### src/rtl/mat_loader.sv
// Streams an N x N matrix (row-major) into per-processor coefficient RAM banks,
// then the N-element operand vector into the vector buffer, and pulses Done.
//
// state    | meaning
// ---------+--------------------------------------------------------------
// IDLE     | waiting for Start; Rx bytes dropped
// LOAD_MAT | each Rx byte written to bank[row] at address col
// LOAD_VEC | each Rx byte written to vector buffer at address idx
// DONE_S   | Done/last Vec_WE visible this cycle; Rx bytes dropped
module mat_loader #(
  parameter int DATA_WIDTH = 8,
  parameter int ADDR_WIDTH = 4,
  parameter int NUM_P      = 8,
  parameter int MAX_SIZE   = 8
) (
  input  logic                  clk,
  input  logic                  rst,
  input  logic                  Start,
  input  logic [3:0]            MAT_SIZE,
  input  logic [DATA_WIDTH-1:0] Rx_data,
  input  logic                  Rx_valid,
  output logic [NUM_P-1:0]      WR_EN,
  output logic [ADDR_WIDTH-1:0] WR_ADDR,
  output logic [DATA_WIDTH-1:0] WR_DATA,
  output logic                  Vec_WE,
  output logic [ADDR_WIDTH-1:0] Vec_ADDR,
  output logic [DATA_WIDTH-1:0] Vec_DATA,
  output logic                  Busy,
  output logic                  Done,
  output logic                  Error
);

  typedef enum logic [1:0] {IDLE, LOAD_MAT, LOAD_VEC, DONE_S} state_t;

  localparam logic [3:0] MAX_N = 4'(MAX_SIZE);

  state_t state, next_state;

  logic [3:0] n_reg, row, col, idx;
  logic [3:0] n_last;
  logic       size_ok, accept, mat_last, vec_last;

  logic [NUM_P-1:0]      wr_en_d;
  logic [ADDR_WIDTH-1:0] wr_addr_d, vec_addr_d;
  logic [DATA_WIDTH-1:0] wr_data_d, vec_data_d;
  logic                  vec_we_d, busy_d, done_d, error_d;

  assign n_last   = n_reg - 4'd1;
  assign size_ok  = (MAT_SIZE != 4'd0) && (MAT_SIZE <= MAX_N);
  assign accept   = (state == IDLE) && Start && size_ok;
  assign mat_last = (row == n_last) && (col == n_last);
  assign vec_last = (idx == n_last);

  always_ff @(posedge clk or negedge rst) begin
    if (!rst) state <= IDLE;
    else      state <= next_state;
  end

  always_comb begin
    next_state = state;
    case (state)
      IDLE:     if (accept) next_state = LOAD_MAT;
      LOAD_MAT: if (Rx_valid && mat_last) next_state = LOAD_VEC;
      LOAD_VEC: if (Rx_valid && vec_last) next_state = DONE_S;
      DONE_S:   next_state = IDLE;
      default:  next_state = IDLE;
    endcase
  end

  // Address/data hold their last value between strobes; only the strobes are pulses.
  always_comb begin
    wr_en_d    = '0;
    wr_addr_d  = WR_ADDR;
    wr_data_d  = WR_DATA;
    vec_we_d   = 1'b0;
    vec_addr_d = Vec_ADDR;
    vec_data_d = Vec_DATA;
    busy_d     = (next_state != IDLE);
    done_d     = (state == LOAD_VEC) && (next_state == DONE_S);
    error_d    = Error;
    case (state)
      IDLE: if (Start) error_d = !size_ok;
      LOAD_MAT: if (Rx_valid) begin
        wr_en_d   = {{(NUM_P-1){1'b0}}, 1'b1} << row;
        wr_addr_d = ADDR_WIDTH'(col);
        wr_data_d = Rx_data;
      end
      LOAD_VEC: if (Rx_valid) begin
        vec_we_d   = 1'b1;
        vec_addr_d = ADDR_WIDTH'(idx);
        vec_data_d = Rx_data;
      end
      default: ;
    endcase
  end

  always_ff @(posedge clk or negedge rst) begin
    if (!rst) begin
      WR_EN    <= '0;
      WR_ADDR  <= '0;
      WR_DATA  <= '0;
      Vec_WE   <= 1'b0;
      Vec_ADDR <= '0;
      Vec_DATA <= '0;
      Busy     <= 1'b0;
      Done     <= 1'b0;
      Error    <= 1'b0;
    end else begin
      WR_EN    <= wr_en_d;
      WR_ADDR  <= wr_addr_d;
      WR_DATA  <= wr_data_d;
      Vec_WE   <= vec_we_d;
      Vec_ADDR <= vec_addr_d;
      Vec_DATA <= vec_data_d;
      Busy     <= busy_d;
      Done     <= done_d;
      Error    <= error_d;
    end
  end

  // Counters are cleared on their final byte so they never reach N.
  always_ff @(posedge clk or negedge rst) begin
    if (!rst) begin
      n_reg <= '0;
      row   <= '0;
      col   <= '0;
      idx   <= '0;
    end else begin
      case (state)
        IDLE: if (accept) begin
          n_reg <= MAT_SIZE;
          row   <= '0;
          col   <= '0;
          idx   <= '0;
        end
        LOAD_MAT: if (Rx_valid) begin
          if (mat_last) begin
            row <= '0;
            col <= '0;
            idx <= '0;
          end else if (col == n_last) begin
            col <= '0;
            row <= row + 4'd1;
          end else begin
            col <= col + 4'd1;
          end
        end
        LOAD_VEC: if (Rx_valid) begin
          if (vec_last) idx <= '0;
          else          idx <= idx + 4'd1;
        end
        default: ;
      endcase
    end
  end

endmodule

### config.mk
export PLATFORM = ihp-sg13g2
export DESIGN_NAME = mat_loader
export DESIGN_NICKNAME = d
export VERILOG_FILES = /design/src/rtl/mat_loader.sv
export SDC_FILE = /design/constraint.sdc
export NUM_CORES = 1
export LEC_CHECK = 0
export ABC_AREA = 1
export BUFFER_PORTS_ARGS = -buffer_cell sg13g2_buf_2
export CAP_MARGIN = 10
export CORE_AREA = 20 20 147 150
export CTS_CLUSTER_SIZE = 6
export DETAILED_ROUTE_END_ITERATION = 12
export DIE_AREA = 0 0 167 170
export SETUP_SLACK_MARGIN = 0.02
export SLEW_MARGIN = 0
export SYNTH_ARGS = -nofsm -noshare
export SYNTH_HDL_FRONTEND = slang
export SYNTH_SLANG_ARGS = --single-unit
### constraint.sdc
create_clock -name clk -period 1.3 [get_ports clk]
set_clock_uncertainty 0.15 [all_clocks]
set_input_delay 0.13 -clock clk [delete_from_list [all_inputs] [get_ports clk]]
set_output_delay 0.13 -clock clk [all_outputs]
set_load 0.005 [all_outputs]
[After elaboration in Yosys (flattened, before gate mapping)]
Index checks and enable logic that the tools add are counted.
Word-level totals
  register bits after elaboration: 54
  bits in latches: 0
  bits in writable memories: 0
  bits in read-only memories: 0
  output and inout port bits: 36
  logic and storage cells: 74
  memories kept: 0
Cells by class
  add/subtract/negate cells: 4
  multipliers: 0
  div/mod/pow operators: 0
  order comparisons: 1
  eq/ne operators: 12
  shifts and indexed selects: 1
  multiplexer cells: 22
  bitwise gates (word level): 0
  reduce and logical (&&, ||, !) cells: 20
Operator list (number)
  2-to-1 mux 4 bit: 11
  2-to-1 mux 8 bit: 2
  case mux 4 bit (2 select lines): 2
  adder 4 x 1 -> 4 bit, second input constant: 3
  == test 4 bit: 3
  case mux 4 bit (3 select lines): 1
  inequality test 2 bit, second input constant: 4
  case mux 2 bit (4 select lines): 1
  AND reduction 2 bit: 4
  left shift 1 x 4 -> 8 bit, first input constant: 1
  logical AND 1 bit: 7
  == test 2 bit, second input constant: 3
  2-to-1 mux 2 bit: 3
  AND reduction 5 bit: 1
  less-or-equal comparator 4 bit, second input constant: 1
  AND reduction 4 bit: 1
  nonzero test 2 bit: 2
  nonzero test 4 bit: 1
  subtractor 4 x 1 -> 4 bit, second input constant: 1
  inequality test 3 bit, second input constant: 1
  AND reduction 3 bit: 1
  nonzero test 3 bit: 1
  == test 2 x 1 -> 1 bit, second input constant: 1
  zero test 2 bit: 1
  other kinds (2): 3

[Depth between registers and ports, before layout]
Gate-level depths: netlist of run 1.
  word-level depth: 8
  depth in mapped cells: 14

[Worst setup path after synthesis of run 1]
No wires, ideal clock.
  path kind: register -> register
  start: reg n_reg[0]
  end: reg row[0]
  arrival time: 1.031 ns
  setup slack: -0.001 ns
  stages on the path, launching flop included: 12
  buffers on the path: 1
  path through: dfrbpq_1 > buf_16 > nor2_2 > nand2_2 > nand2_2 > nand2_2 > xnor2_1 > nand2_2 > a21oi_2 > inv_2 > nand2_1 > nand2_1
On the way
  cells in the longest elaborated chain, start to end: 6
  elaborated cells between the ends (all ways): 9
Ends and longest elaborated chain
  from (decl): line 39  | logic [3:0] n_reg, row, col, idx;
  from (signal assigned): line 124  | n_reg <= '0;
  from (signal assigned): line 131  | n_reg <= MAT_SIZE;
  subtractor 4 x 1 -> 4 bit (*): line 48  | assign n_last = n_reg - 4'd1;
  == test 4 bit (on tied branches): line 51, 141
  logical AND 1 bit: line 51  | assign mat_last = (row == n_last) && (col == n_last);
  2-to-1 mux 4 bit: line 137  | if (mat_last) begin
  2-to-1 mux 4 bit: line 136  | LOAD_MAT: if (Rx_valid) begin
  case mux 4 bit (2 select lines): line 129  | case (state)
  to (signal assigned): line 143  | row <= row + 4'd1;
  to (decl): line 39
Mark *: on every way between the ends. The rest lies on a longest branch, timed or not. The select of a mux whose other input is x is not followed.
A chain may end at the register's enable or synchronous reset.

[Worst setup path after layout of run 1]
  start: reg n_reg[0]
  end: reg row[3]
Same word-level chain as after synthesis.

==> impl_metrics.env, run 1 <==
export IMPL_status="finished with violations"
export IMPL_violations="negative setup slack"
export IMPL_die_w_um=167
export IMPL_startpoint="n_reg[0]$_DFFE_PN0P_"
export IMPL_yosys_area_share_simple_pct=27.58
export IMPL_hold_class="input port to flip-flop"
export IMPL_drv_cap=0
export IMPL_setup_violations_final=13
export IMPL_io_pins=52
export IMPL_clock_sinks=54
export IMPL_ys_types=23
export IMPL_area_growth_pct=28.00
export IMPL_timing_rr_end="row[3]$_DFFE_PN0P_"
export IMPL_synth_comb_area_leader="simple AND/OR/NAND/NOR gates"
export IMPL_rsz0062_at_grt="yes"
export IMPL_clk_path_buf_depth=2
export IMPL_die_area_sq_um=28390
export IMPL_die_h_um=170
export IMPL_grt_pass1_wl_mm=14.77
export IMPL_ys_warn_count=1
export IMPL_drive_gt1_share_pct=25.35
export IMPL_antenna_found_initial=0
export IMPL_final_max_slew_violation_count=0
export IMPL_numPortBuffers=51
export IMPL_synthXorXnorAreaFrac_pct=3.972
export IMPL_max_freq_mhz=712.8
export IMPL_ff2ff_path_depth=9
export IMPL_crit_path_start_kind="flip-flop"
export IMPL_yosys_area_top_type="dfrbpq_1"
export IMPL_cts_htree_levels=3
export IMPL_finish_instance_area_sq_um=6080
export IMPL_ir_drop_mv=12.86
export IMPL_avgSynthCellArea_sq_um=15.73
export IMPL_synth_compound_area_share_pct=6.035
export IMPL_ff2ff_setup_slack_ns=-0.10
export IMPL_yosys_register_bits=54
export IMPL_rows=33
export IMPL_wl_mm=9.442
export IMPL_gr_total_overflow=0
export IMPL_min_period_ns=1.403
export IMPL_grt_use_total_pct=4.526
export IMPL_ys_seq_area_share_pct=55.69
export IMPL_synth_top_area_share_pct=55.69
export IMPL_drtIter0Drc=60
export IMPL_synth_flop_cell="dfrbpq_1"
export IMPL_setup_ws_ns=-0.1028
export IMPL_pre_cts_ws_ns=-0.08396
export IMPL_grt_pass1_vias=2421
export IMPL_syn_inst=302
export IMPL_drc=0
export IMPL_r2r_start="n_reg[0]$_DFFE_PN0P_"
export IMPL_muxShareOfSynthArea_pct=0.7639
export IMPL_path_max_fanout=7
export IMPL_place_area_sq_um=5519
export IMPL_gp_congestion=0.4915
export IMPL_drv_fanout=0
export IMPL_vias=2299
export IMPL_synthTopCellsByArea="dfrbpq_1 (56%), nand2_1 (10%), nand3_1 (5.3%), nor2_1 (4.4%), inv_1 (4.2%)"
export IMPL_path_clk_slew_ns=0.05
export IMPL_cts_inserted_buffers=9
export IMPL_relSlewSlack_pct=91.63
export IMPL_start_util_pct=30.05
export IMPL_synth_nets=318
export IMPL_viasPerCell=5.297
export IMPL_core_area_sq_um=15810
export IMPL_cp_arrival_ns=1.37
export IMPL_hold_viol=0
export IMPL_cts_tree="built"
export IMPL_routedWlPerCell_um=21.76
export IMPL_critPathRequiredTime_ns=1.26
export IMPL_root_buffer="buf_4"
export IMPL_dp_final_hpwl_mm=7.348
export IMPL_criticalPathCategory="flip-flop to flip-flop"
export IMPL_final_period_utilization_pct=107.9
export IMPL_tns_ns=-1.003
export IMPL_critPathCapture="row[3]$_DFFE_PN0P_"
export IMPL_end_kind="flip-flop"
export IMPL_nWellTaps=0
export IMPL_drt_pass1_iterations=4
export IMPL_antenna_cells=0
export IMPL_reg_top3="Vec_DATA: 8 flops, WR_DATA: 8 flops, WR_EN: 8 flops"
export IMPL_tightest_slew_ns=0.2100
export IMPL_drtAntennaViolNets=0
export IMPL_syn_area_sq_um=4750
export IMPL_grt_max_degree=9
export IMPL_final_cell_mix="buf_1 (55), buf_2 (55), dfrbpq_1 (52)"
export IMPL_p_leak_nw=634.6
export IMPL_p_per_area_nw_per_um2=681.6
export IMPL_finalNetCount=445
export IMPL_worstSkewPairLatency_ns=0.23
-- cells in the mapped netlist, types with 2 or more instances --
library cell and count:
dfrbpq_1 54, nand3_1 28, a21oi_1 14, o21ai_1 16, buf_1 4, mux2_1 2, nor3_1 12, xor2_1 3
nand2_2 11, nor2b_1 6, nand2_1 66, nor2_2 2, inv_1 37, xnor2_1 10, nor2_1 29
-- metal layers --
| metal | vias up | global-route usage (%) | wire length [um] |
|---|---|---|---|
| Metal1 | 1264 | - | - |
| Metal4 | 0 | 0 | 128 |
| Metal5 | - | 0 | 0 |
| Metal2 | 1005 | 11.06 | 5140 |
| Metal3 | 30 | 7.484 | 4173 |
-- worst max-delay path, stage by stage (launching register included) --
cell,delay (ns)
dfrbpq_2,0.21
nor2_2,0.10
nand2_2,0.10
nand2_2,0.05
nand2_2,0.11
xnor2_1,0.14
nand2_2,0.10
a21oi_2,0.16
nand3_1,0.13
nand2_2,0.05
-- layout make-up --
class / instances / area [sq um]
clock buffer: 14 / 166.9
clock inverter: 2 / 10.89
fill: 1026 / 9727
inverter: 38 / 210.5
multi-input combinational: 205 / 1914
sequential: 54 / 2649
timing repair buffer: 121 / 1129
-- kinds of logic after synthesis --
logic type / after synthesis
compound gates: 31
xor+xnor: 13
buf+inv: 43
flops: 54
mux: 2
simple gates: 159
-- stage by stage --
stage | utilization, % | power [mW] | hold WS (ns) | std cells
floorplan | - | 3.101 | 0.07701 | 302
global placement | 34.92 | 3.429 | 0.1279 | 397
detailed placement | 34.92 | 3.452 | 0.1305 | 397
CTS | 37.97 | 4.163 | 0.01927 | 433
global route | 38.46 | 4.338 | 0.03461 | 434
finish | 38.46 | 4.144 | 0.03232 | 434
-- worst min-delay path by stage --
| stage | to | slack [ns] | cells after the start | startpoint |
|---|---|---|---|---|
| 5_1_grt | n_reg[3]$_DFFE_PN0P_ | 0.03 | 5 | MAT_SIZE[1] |
| 6_report | n_reg[3]$_DFFE_PN0P_ | 0.03 | 5 | Start |
| 3_3_place_gp | WR_DATA[3]$_DFFE_PN0P_ | 0.13 | 2 | WR_DATA[3]$_DFFE_PN0P_ |
| 2_1_floorplan | Busy$_DFF_PN0_ | 0.08 | 0 | rst |
| 3_5_place_dp | WR_DATA[4]$_DFFE_PN0P_ | 0.13 | 2 | WR_DATA[4]$_DFFE_PN0P_ |
| 4_1_cts | n_reg[3]$_DFFE_PN0P_ | 0.02 | 5 | Start |
-- power by group --
part	internal (mW)	switching [mW]
Combinational	0.387	0.454
Clock	0.303	0.356
Sequential	2.54	0.107
Total	3.23	0.916
-- what timing repair did --
action / CTS / global route
pin swaps: 9 / 16
setup buffers: 7 / 3
gates resized for setup: 9 / 19
endpoints found under the setup margin: 13 / 27
hold endpoints to repair: 23 / 0
hold buffers: 14 / 0
(Power assumes the default switching activity.)
==> run 2, diff against run 1 <==
ABC_AREA = not set   (was 1)
CORE_AREA = 20 20 145 148   (was 20 20 147 150)
DIE_AREA = 0 0 165 168   (was 0 0 167 170)
==> run 2 against run 1 <==
  * The flow still finishes with violations (negative setup slack)
  * Combinational power up 47%
  * First-iteration DRC count up 33%
  * Utilization down 0.096 points
  * Clock-buffer cell count unchanged
  * Critical path depth down 3
  * Global-route usage about the same
==> impl_metrics.env, run 2 <==
export IMPL_drc=0
export IMPL_grt_use_total_pct=4.482
export IMPL_multi_input_area_sq_um=1814
export IMPL_pre_cts_ws_ns=-0.1383
export IMPL_metal3_length_mm=4.132
export IMPL_crit_slowest_cell="dfrbpq_2"
export IMPL_worstSkewPairLatency_ns=0.24
export IMPL_tightest_slew_ns=0.2316
export IMPL_drive_gt1_share_pct=22.37
export IMPL_cts_inserted_buffers=9
export IMPL_final_cell_mix="buf_1 (68), buf_2 (61), dfrbpq_1 (51)"
export IMPL_avgSynthCellArea_sq_um=19.86
export IMPL_drtIter0Drc=80
export IMPL_critPathTopFamily="simple AND/OR/NAND/NOR gates"
export IMPL_start_util_pct=29.48
export IMPL_drt_pass1_iterations=4
export IMPL_r2r_start="n_reg[2]$_DFFE_PN0P_"
export IMPL_setup_violations_final=13
export IMPL_path_buf_inv=0
export IMPL_rsz0062_at_grt="yes"
export IMPL_wl_mm=8.818
export IMPL_core_area_sq_um=15570
export IMPL_rows=33
export IMPL_drv_fanout=0
export IMPL_path_clk_slew_ns=0.05
export IMPL_worstHoldStart="MAT_SIZE[1]"
export IMPL_die_h_um=168
export IMPL_area_growth_pct=30.17
export IMPL_synth_common_cells="dfrbpq_1 (54), mux2_1 (24), o21ai_1 (23)"
export IMPL_viasPerCell=5.524
export IMPL_ys_seq_area_share_pct=57.65
export IMPL_cts_tree="built"
export IMPL_routedWlPerCell_um=23.21
export IMPL_nWellTaps=0
export IMPL_crit_path_start_kind="flip-flop"
export IMPL_final_common_cell="buf_1"
export IMPL_ir_drop_mv=6.943
export IMPL_synth_top_area_share_pct=57.65
export IMPL_internal_power_mw=3.567
export IMPL_syn_area_sq_um=4589
export IMPL_final_max_slew_violation_count=0
export IMPL_hold_viol=0
export IMPL_final_period_utilization_pct=111.4
export IMPL_hold_class="input port to flip-flop"
export IMPL_worstPathCellList="xnor2_1 -> nand4_1 -> and3_2 -> o21ai_1 -> nand4_1 -> o21ai_1"
export IMPL_numPortBuffers=51
export IMPL_grt_max_degree=9
export IMPL_vias=2099
export IMPL_gr_total_overflow=0
export IMPL_sw_frac_of_total_pct=23.86
export IMPL_p_comb_share_pct=26.5
export IMPL_yosys_area_top_type="dfrbpq_1"
export IMPL_dp_final_hpwl_mm=6.815
export IMPL_finalNetCount=391
export IMPL_end_kind="flip-flop"
export IMPL_antenna_cells=0
export IMPL_wl_metal2_mm=4.600
export IMPL_yosys_register_bits=54
export IMPL_clock_sinks=54
export IMPL_finalNonFillerCells=380
export IMPL_grt_pass1_vias=2291
export IMPL_regArea_sq_um=2651
export IMPL_relSlewSlack_pct=90.76
export IMPL_io_pins=52
export IMPL_antenna_found_initial=0
export IMPL_cp_arrival_ns=1.40
export IMPL_yosysMostFrequentCell="dfrbpq_1"
export IMPL_drv_cap=0
export IMPL_clk_path_buf_depth=2
export IMPL_tns_ns=-1.257
export IMPL_grt_pass1_wl_mm=14.09
export IMPL_syn_inst=231
export IMPL_root_buffer="buf_4"
export IMPL_gp_congestion=0.4889
export IMPL_critPathRequiredTime_ns=1.25
export IMPL_fill_cells=985
export IMPL_wl_metal4_um=85
export IMPL_startpoint="n_reg[2]$_DFFE_PN0P_"
export IMPL_synthTopCellsByArea="dfrbpq_1 (58%), mux2_1 (9.5%), o21ai_1 (4.5%), nand2_1 (3.3%), xnor2_1 (2.8%)"
export IMPL_ys_warn_count=1
export IMPL_path_max_fanout=5
export IMPL_violations="negative setup slack"
export IMPL_status="finished with violations"
export IMPL_power_mw=4.685
export IMPL_p_leak_nw=630.6
export IMPL_max_freq_mhz=690.3
export IMPL_p_switching_mw=1.118
export IMPL_p_clk_share_pct=14.1
export IMPL_reg_top3="Vec_DATA: 8 flops, WR_DATA: 8 flops, WR_EN: 8 flops"
export IMPL_dp_cells=348
export IMPL_synth_nets=247
export IMPL_cts_htree_levels=3
export IMPL_seqPwrFrac_pct=59.4
export IMPL_setup_ws_ns=-0.1487
export IMPL_ys_types=31
export IMPL_highest_layer="Metal4"
export IMPL_criticalPathCategory="flip-flop to flip-flop"
export IMPL_crit_path_max_incr_delay_ns=0.22
export IMPL_synth_flop_cell="dfrbpq_1"
export IMPL_drtAntennaViolNets=0
export IMPL_timing_hold_ws_ns=0.07144
export IMPL_die_w_um=165
export IMPL_die_area_sq_um=27720
export IMPL_min_period_ns=1.449
export IMPL_p_per_area_nw_per_um2=784.4
-- run 2: final cells by class --
type                       instances  share of cell area, %
multi-input combinational        162                  30.38
clock inverter                     2                 0.1823
inverter                           8                 0.7290
sequential                        54                  44.38
timing repair buffer             140                  21.54
clock buffer                      14                  2.795
-- run 2: worst paths after layout --
check                                               to  slack (ns)  depth (start not counted)
worst max-delay path                row[0]$_DFFE_PN0P_       -0.15                          6
worst min-delay path              n_reg[3]$_DFFE_PN0P_        0.07                          5
worst max register to register      row[0]$_DFFE_PN0P_       -0.15                          6
worst min register to register  WR_ADDR[2]$_DFFE_PN0P_        0.15                          2
max in group asynchronous             Vec_WE$_DFF_PN0_        0.26                          4
min in group asynchronous         n_reg[1]$_DFFE_PN0P_        0.36                          2
-- run 2: worst register-to-register path, stage delays in order, from the launching register on --
cell and delay, ns:
dfrbpq_2 0.22, xnor2_1 0.14, nand4_1 0.16, and3_2 0.15
o21ai_1 0.15, nand4_1 0.21, o21ai_1 0.13
-- run 2: power by group through the flow --
stage,clock (mW),sequential (mW),combinational [mW]
floorplan,0,2.79,0.782
global placement,0,2.81,1.18
detailed placement,0,2.82,1.19
CTS,0.690,2.78,1.23
global route,0.747,2.81,1.39
finish,0.661,2.78,1.24
-- run 2: repair_timing --
item,in CTS,in global routing
hold buffers,12,2
hold endpoints to repair,20,3
pin swaps,16,10
setup endpoints to repair,14,27
gates resized for setup,0,7
setup buffers,2,3
-- run 2: routing by layer --
metal,GRT usage [%],up-vias
Metal1,-,1147
Metal2,10.45,933
Metal3,7.719,19
Metal4,0,0
Metal5,0,-
-- run 2: through the flow --
step / utilization (%) / area, sq um
2_1_floorplan: - / 4607
3_3_place_gp: 35.38 / 5509
3_5_place_dp: 35.38 / 5509
4_1_cts: 37.84 / 5891
5_1_grt: 38.37 / 5973
6_report: 38.37 / 5973
-- run 2: kinds of logic after synthesis --
family,after synthesis,synth area share [%]
simple gates,84,16.37
flops,54,57.65
compound gates,43,9.526
mux,25,9.925
buf+inv,15,3.361
xor+xnor,10,3.163
